$ cat config.mk
export PLATFORM = asap7
export DESIGN_NAME = dcache_port_arbiter
export DESIGN_NICKNAME = d
export VERILOG_FILES = /design/src/rtl/dcache_port_arbiter.sv
export SDC_FILE = /design/constraint.sdc
export NUM_CORES = 1
export LEC_CHECK = 0
export ABC_AREA = 1
export BUFFER_PORTS_ARGS = -buffer_cell BUFx2_ASAP7_75t_R
export CAP_MARGIN = 20
export CORE_MARGIN = 1.5
export CORE_UTILIZATION = 35
export CORNER = TC
export CTS_BUF_LIST = BUFx8_ASAP7_75t_R
export DETAILED_ROUTE_END_ITERATION = 10
export PLACE_DENSITY = 0.72
export SLEW_MARGIN = 10
export SYNTH_ARGS = -nofsm -noshare
export SYNTH_HDL_FRONTEND = slang
export SYNTH_SLANG_ARGS = --single-unit
$ cat constraint.sdc
# times in ps, capacitances in fF
create_clock -name clk -period 2010 [get_ports clk]
set_clock_uncertainty 15 [all_clocks]
set_input_delay 201 -clock clk [delete_from_list [all_inputs] [get_ports clk]]
set_output_delay 201 -clock clk [all_outputs]
set_load 5 [all_outputs]
$ cat src/rtl/dcache_port_arbiter.sv
// dcache_port_arbiter: round-robin share of the dcache request port between EX1 and CACOP-D,
// holding each request until handshake and silently completing flushed memory requests.
module dcache_port_arbiter #(
    parameter int ADDR_W = 32,
    parameter int DATA_W = 32
) (
    input  logic              clk,
    input  logic              rst,
    input  logic              flush,
    input  logic              p_valid,
    input  logic              p_op,
    input  logic [3:0]        p_wstrb,
    input  logic [ADDR_W-1:0] p_addr,
    input  logic [DATA_W-1:0] p_wdata,
    input  logic              p_atom,
    output logic              p_ready,
    output logic              p_resp_valid,
    output logic [DATA_W-1:0] p_rdata,
    input  logic              c_valid,
    input  logic [1:0]        c_type,
    input  logic [ADDR_W-1:0] c_addr,
    output logic              c_ready,
    output logic              c_done,
    output logic              d_rvalid,
    output logic              d_wvalid,
    output logic              d_op,
    output logic [3:0]        d_wstrb,
    output logic [ADDR_W-1:0] d_addr,
    output logic [DATA_W-1:0] d_wdata,
    output logic              d_atom,
    input  logic              d_rready,
    input  logic              d_wready,
    input  logic [DATA_W-1:0] d_rdata,
    output logic              d_cacop_en,
    output logic [1:0]        d_cacop_type,
    output logic [ADDR_W-1:0] d_cacop_addr,
    input  logic              d_cacop_ready,
    input  logic              d_cacop_done
);
    localparam logic [2:0] IDLE     = 3'd0;
    localparam logic [2:0] MEM_WAIT = 3'd1;
    localparam logic [2:0] MEM_DROP = 3'd2;
    localparam logic [2:0] CAC_REQ  = 3'd3;
    localparam logic [2:0] CAC_WAIT = 3'd4;

    logic [2:0]        state_q, state_d;
    logic              last_grant_q, last_grant_d;
    logic              d_rvalid_q, d_rvalid_d, d_wvalid_q, d_wvalid_d;
    logic              d_op_q, d_op_d, d_atom_q, d_atom_d;
    logic [3:0]        d_wstrb_q, d_wstrb_d;
    logic [ADDR_W-1:0] d_addr_q, d_addr_d, d_cacop_addr_q, d_cacop_addr_d;
    logic [DATA_W-1:0] d_wdata_q, d_wdata_d, p_rdata_q, p_rdata_d;
    logic              d_cacop_en_q, d_cacop_en_d;
    logic [1:0]        d_cacop_type_q, d_cacop_type_d;
    logic              p_resp_valid_q, p_resp_valid_d, c_done_q, c_done_d;
    logic              p_elig, grant_p, grant_c, mem_done;

    // last_grant_q = 1 means cacop was granted last, so the pipeline wins the next tie
    assign p_elig   = p_valid & ~flush;
    assign grant_p  = (state_q == IDLE) & p_elig & (~c_valid | last_grant_q);
    assign grant_c  = (state_q == IDLE) & c_valid & (~p_elig | ~last_grant_q);
    assign mem_done = d_rvalid_q ? d_rready : d_wready;

    always_comb begin
        state_d        = state_q;
        last_grant_d   = last_grant_q;
        d_rvalid_d     = d_rvalid_q;
        d_wvalid_d     = d_wvalid_q;
        d_op_d         = d_op_q;
        d_wstrb_d      = d_wstrb_q;
        d_addr_d       = d_addr_q;
        d_wdata_d      = d_wdata_q;
        d_atom_d       = d_atom_q;
        d_cacop_en_d   = d_cacop_en_q;
        d_cacop_type_d = d_cacop_type_q;
        d_cacop_addr_d = d_cacop_addr_q;
        p_resp_valid_d = 1'b0;
        p_rdata_d      = '0;
        c_done_d       = 1'b0;
        if (grant_p) begin
            state_d      = MEM_WAIT;
            last_grant_d = 1'b0;
            d_rvalid_d   = ~p_op;
            d_wvalid_d   = p_op;
            d_op_d       = p_op;
            d_wstrb_d    = p_wstrb;
            d_addr_d     = p_addr;
            d_wdata_d    = p_wdata;
            d_atom_d     = p_atom;
        end else if (grant_c) begin
            state_d        = CAC_REQ;
            last_grant_d   = 1'b1;
            d_cacop_en_d   = 1'b1;
            d_cacop_type_d = c_type;
            d_cacop_addr_d = c_addr;
        end
        if ((state_q == MEM_WAIT || state_q == MEM_DROP) && mem_done) begin
            state_d        = IDLE;
            d_rvalid_d     = 1'b0;
            d_wvalid_d     = 1'b0;
            p_resp_valid_d = (state_q == MEM_WAIT) & ~flush;
            p_rdata_d      = (p_resp_valid_d & ~d_op_q) ? d_rdata : '0;
        end else if (state_q == MEM_WAIT && flush) begin
            state_d = MEM_DROP;
        end
        if (state_q == CAC_REQ && d_cacop_ready) begin
            d_cacop_en_d = 1'b0;
            state_d      = d_cacop_done ? IDLE : CAC_WAIT;
            c_done_d     = d_cacop_done;
        end
        if (state_q == CAC_WAIT && d_cacop_done) begin
            state_d  = IDLE;
            c_done_d = 1'b1;
        end
    end

    always_ff @(posedge clk or posedge rst) begin
        if (rst) begin
            state_q        <= IDLE;
            last_grant_q   <= 1'b1;
            d_rvalid_q     <= 1'b0;
            d_wvalid_q     <= 1'b0;
            d_op_q         <= 1'b0;
            d_wstrb_q      <= '0;
            d_addr_q       <= '0;
            d_wdata_q      <= '0;
            d_atom_q       <= 1'b0;
            d_cacop_en_q   <= 1'b0;
            d_cacop_type_q <= '0;
            d_cacop_addr_q <= '0;
            p_resp_valid_q <= 1'b0;
            p_rdata_q      <= '0;
            c_done_q       <= 1'b0;
        end else begin
            state_q        <= state_d;
            last_grant_q   <= last_grant_d;
            d_rvalid_q     <= d_rvalid_d;
            d_wvalid_q     <= d_wvalid_d;
            d_op_q         <= d_op_d;
            d_wstrb_q      <= d_wstrb_d;
            d_addr_q       <= d_addr_d;
            d_wdata_q      <= d_wdata_d;
            d_atom_q       <= d_atom_d;
            d_cacop_en_q   <= d_cacop_en_d;
            d_cacop_type_q <= d_cacop_type_d;
            d_cacop_addr_q <= d_cacop_addr_d;
            p_resp_valid_q <= p_resp_valid_d;
            p_rdata_q      <= p_rdata_d;
            c_done_q       <= c_done_d;
        end
    end

    // accept strobes are combinational, so gate them to keep every output low during reset
    assign p_ready      = grant_p & ~rst;
    assign c_ready      = grant_c & ~rst;
    assign p_resp_valid = p_resp_valid_q;
    assign p_rdata      = p_rdata_q;
    assign c_done       = c_done_q;
    assign d_rvalid     = d_rvalid_q;
    assign d_wvalid     = d_wvalid_q;
    assign d_op         = d_op_q;
    assign d_wstrb      = d_wstrb_q;
    assign d_addr       = d_addr_q;
    assign d_wdata      = d_wdata_q;
    assign d_atom       = d_atom_q;
    assign d_cacop_en   = d_cacop_en_q;
    assign d_cacop_type = d_cacop_type_q;
    assign d_cacop_addr = d_cacop_addr_q;
endmodule

# After elaboration in Yosys (flattened, before gate mapping)

Index checks and enable logic that the tools add are counted.

Bits in registers: 145
Output and inout bits: 143
Word-level logic and storage cells: 72

Eq/ne operators: 5
Mux-type cells: 21
Bitwise logic cells: 19
Reductions and logical operators: 12

Operator list:

| kind                                                  | count |
|---|---|
| two-way mux 32 bit                                    | 2 |
| two-way mux 3 bit                                     | 7 |
| two-way mux 1 bit                                     | 12 |
| bitwise AND 1 bit                                     | 9 |
| inverter 1 bit                                        | 8 |
| equality test 3 x 2 -> 1 bit, second input constant   | 2 |
| nonzero test 2 bit                                    | 3 |
| nonzero test 6 bit                                    | 1 |
| logical AND 1 bit                                     | 4 |
| AND reduction 2 bit                                   | 2 |
| equality test 3 x 1 -> 1 bit, second input constant   | 1 |
| equality test 3 bit, second input constant            | 1 |
| logical NOT 3 bit                                     | 1 |
| inequality test 2 x 1 -> 1 bit, second input constant | 1 |
| OR 1 bit                                              | 2 |
| logical OR 1 bit                                      | 1 |

# Depth between registers and ports, before layout

Word-level depth: 11
Depth in mapped cells: 8

# Least setup slack after synthesis

Ideal clock, no wire load.

Kind: input to output
Start: in rst
End: out c_ready
Arrival: 755.3 ps
Required time: 1794.0 ps
Setup slack: 1038.7 ps
Stages on the path: 2
Path through: INVx1 AND3x1

Cells in the longest elaborated chain, start to end: 2

RTL lines:

| element            | RTL line | text |
|---|---|---|
| start: declaration | 8        | `input logic rst,` |
| inverter 1 bit     | 155      | `assign c_ready = grant_c & ~rst;` |
| bitwise AND 1 bit  | 155      |  |
| end: declaration   | 22       | `output logic c_ready,` |

No other way between the ends.

# Worst setup path after layout

Ends and elaborated chain as after synthesis.

==> results.py <==
metrics = {
    "job": {
        "drv_cap": 0,
    },
    "finish": {
        "nFillCells": 1365,
        "fin_cells": 1174,
        "nets": 1188,
        "syn2layout_area_growth_pct": 35.9,
        "layout-drive-gt1-share": 0.315,
        "antenna_cells": 0,
        "final_area_sq_um": 125,
        "fin_util": 0.485,
    },
    "clock_network": {
        "clock_path_buffers": 2,
        "cts_tree": "built",
        "root_buffer": "BUFx8",
        "clkSlewWorstSetupHoldPaths_ps": 18,
        "ctsResizeCount": 0,
        "cts-buffers-inserted": 17,
        "clkLatencyLatePin_ps": 63,
        "cts.htree.levels": 4,
        "cts_setup_buffers": 0,
        "hold_buffers": 0,
        "clkSinkCount": 145,
    },
    "route": {
        "routed_via_density": 5.62,
        "drcViolationCount": 0,
        "dr.pass1.iters": 3,
        "first_iter_violations": 108,
        "wl_per_cell_um": 1.90,
        "postRouteAntennaNets": 0,
        "routed_wl_um": 2230,
        "num_vias": 6601,
    },
    "floorplanning": {
        "die_w_um": 19.2,
        "core_area_sq_um": 258,
        "fp.dieArea_sq_um": 369,
        "start_util": 0.357,
        "dieHeight_um": 19.2,
        "pin_count": 288,
        "rows": 59,
    },
    "sta": {
        "rsz0062_at_grt": "no",
        "hold_viol": 0,
        "slew_violations": 0,
        "max_freq_ghz": 1.83,
        "max_slew.worst_pin.slew_ps": 220,
        "setup_viol": 0,
        "period_needed_ps": 547,
        "fin_crit_sh": 0.272,
        "fin_setup_tns_ps": 0,
        "slew_headroom": 0.311,
    },
    "worst_setup_path": {
        "crit_start": "rst",
        "required_ps": 1794,
        "r2r_end": "d_wdata[30]$_DFFE_PP0P_",
        "cpMaxStageDelayCell": "AND3x1",
        "rr_startpoint": "state_q[1]$_DFFE_PP0P_",
        "start_kind": "primary input",
        "path_max_fanout": 37,
        "ff2ff_path_depth": 6,
        "endpoint_kind": "output port",
        "path_common_cell": "BUFx2",
        "critical_path_class": "in2out",
        "critPathMaxStageDelay_ps": 36,
        "path_buf_inv": 3,
        "crit_cells": 4,
        "cp.arrival_ps": 331,
        "critical_path.top_delay_family": "buffers and inverters",
        "cp-endpoint": "c_ready",
        "cp_cell_sequence": "BUFx2 > INVx4 > AND3x1 > BUFx2",
        "reg2reg_slack_ps": 1577,
    },
    "logic_synthesis": {
        "synth_comb_area_leader": "simple AND/OR/NAND/NOR gates",
        "netlist_instances": 620,
        "synth_adder_area_share": 0,
        "syn_area_sq_um": 92.1,
        "synth_cell_types": 24,
        "synth_compound_area_frac": 0.122,
        "postSynthAreaPerCell_sq_um": 0.149,
        "synthSimpleGateAreaFrac": 0.166,
        "ys_warn_count": 1,
        "synthXorXnorAreaFrac": 0.00174,
        "ys_seq_elements": 145,
        "synth_seq_area_share": 0.597,
    },
    "global_routing": {
        "grt_pass1_vias": 6383,
        "grt_max_degree": 71,
        "gr-total-overflow": 0,
        "grt_pass1_wl_um": 3360,
        "track_usage": 0.0717,
    },
    "power": {
        "leakagePower_uw": 0.0767,
        "peakVddDrop_v": 0.000996,
        "power_density_nw_per_um2": 3430,
    },
    "worst_hold_path": {
        "min_path_type": "reg2reg",
    },
    "placed_design": {
        "portBuffers": 287,
        "dpl.hpwl_um": 1740,
        "placed_cells": 1142,
        "gp_congestion": 0.548,
        "dpl-instance-area_sq_um": 120,
    },
    "outcome": {
        "status": "completed",
    },
}
==> where the power goes <==
group / total [uW] / leakage (uW) / switching [uW] / internal, uW
sequential: 151 / 0.0239 / 26.5 / 125
clock: 71.1 / 0.00594 / 37.9 / 33.2
combinational: 207 / 0.0469 / 126 / 80.7
total: 430 / 0.0767 / 191 / 239
==> cell usage in the layout, fill, tap and decap left out, drive strengths merged <==
cell type    n
BUF        309
DFFASRHQN  145
AOI211       2
NAND3        4
OAI21        8
CKINVDC      5
OA21         1
AND4         2
AND3        36
NOR3         2
INV        163
NAND2        6
AND2         1
XOR2         1
AO21       106
TIEHI      145
NOR2       115
AOI21        5
==> worst register-to-register path, delay by kind of cell (launching register included) <==
kind                   cells  stage delay [ps]
buffers and inverters      2              127
AO/OA/AOI/OAI              1               27
AND/OR/NAND/NOR            3              160
flip-flops                 1               99
==> registers in the layout, summed over array words and instances (netlist names), 2 cells and up <==
| register | count |
|---|---|
| d_cacop_type | 2 |
| d_cacop_addr | 32 |
| p_rdata | 32 |
| d_addr | 32 |
| state_q | 3 |
| d_wdata | 32 |
| d_wstrb | 4 |
==> stage by stage <==
| stage | power, uW | worst slack, ps | hold WS [ps] |
|---|---|---|---|
| floorplan | 314 | 1039 | 56.5 |
| global placement | 360 | 1464 | 54.0 |
| detailed placement | 362 | 1465 | 54.3 |
| CTS | 434 | 1465 | 53.7 |
| global route | 445 | 1457 | 56.6 |
| finish | 430 | 1463 | 53.4 |
==> per-layer routing <==
layer | track usage | wire (um) | vias to the layer above
M1 | - | - | 2556
M2 | 0.137 | 726 | 3386
M3 | 0.137 | 998 | 434
M4 | 0.0323 | 228 | 223
M5 | 0.0488 | 269 | 2
M6 | 0.00251 | 3 | 0
M7 | 0 | 0 | -
==> cell usage after synthesis, drive strengths merged <==
library cell  count  area [sq um]
AND2              1        0.0875
AND3             36          3.27
AND4              2         0.204
AO21            106          9.27
AOI21             5         0.583
AOI211            2         0.350
BUF              32          3.67
DFFASRHQN       145          55.0
INV             153          6.72
NAND2             6         0.525
NAND3             4         0.642
NOR2            115          10.2
NOR3              2         0.321
OA21              1         0.102
OAI21             8         0.933
TIEHI             1        0.0437
XOR2              1         0.160
==> worst min-delay path by stage <==
stage	to	depth (start not counted)	start	slack, ps
after detailed placement	d_wvalid$_DFFE_PP0P_	2	d_wvalid$_DFFE_PP0P_	54
after global routing	d_wvalid$_DFFE_PP0P_	2	d_wvalid$_DFFE_PP0P_	57
after floorplan	state_q[0]$_DFFE_PP0P_	2	state_q[0]$_DFFE_PP0P_	56
after CTS	d_wvalid$_DFFE_PP0P_	2	d_wvalid$_DFFE_PP0P_	54
final	d_wvalid$_DFFE_PP0P_	2	d_wvalid$_DFFE_PP0P_	53
after global placement	d_wvalid$_DFFE_PP0P_	2	d_wvalid$_DFFE_PP0P_	54
==> kinds of logic after synthesis <==
group           count (synthesis)
compound gates                122
xor+xnor                        1
buf+inv                       185
flops                         145
other cells                     1
simple gates                  166
==> cell type report <==
class                      instances  area (sq um)  area share
inverter                         153          6.77      0.0541
clock buffer                      17          2.97      0.0238
tap                              118          3.44      0.0275
sequential                       145          55.0       0.439
timing repair buffer             292          21.4       0.171
multi-input combinational        289          26.7       0.213
clock inverter                    15          2.58      0.0206
tie                              145          6.34      0.0507
(Power assumes the default switching activity.)
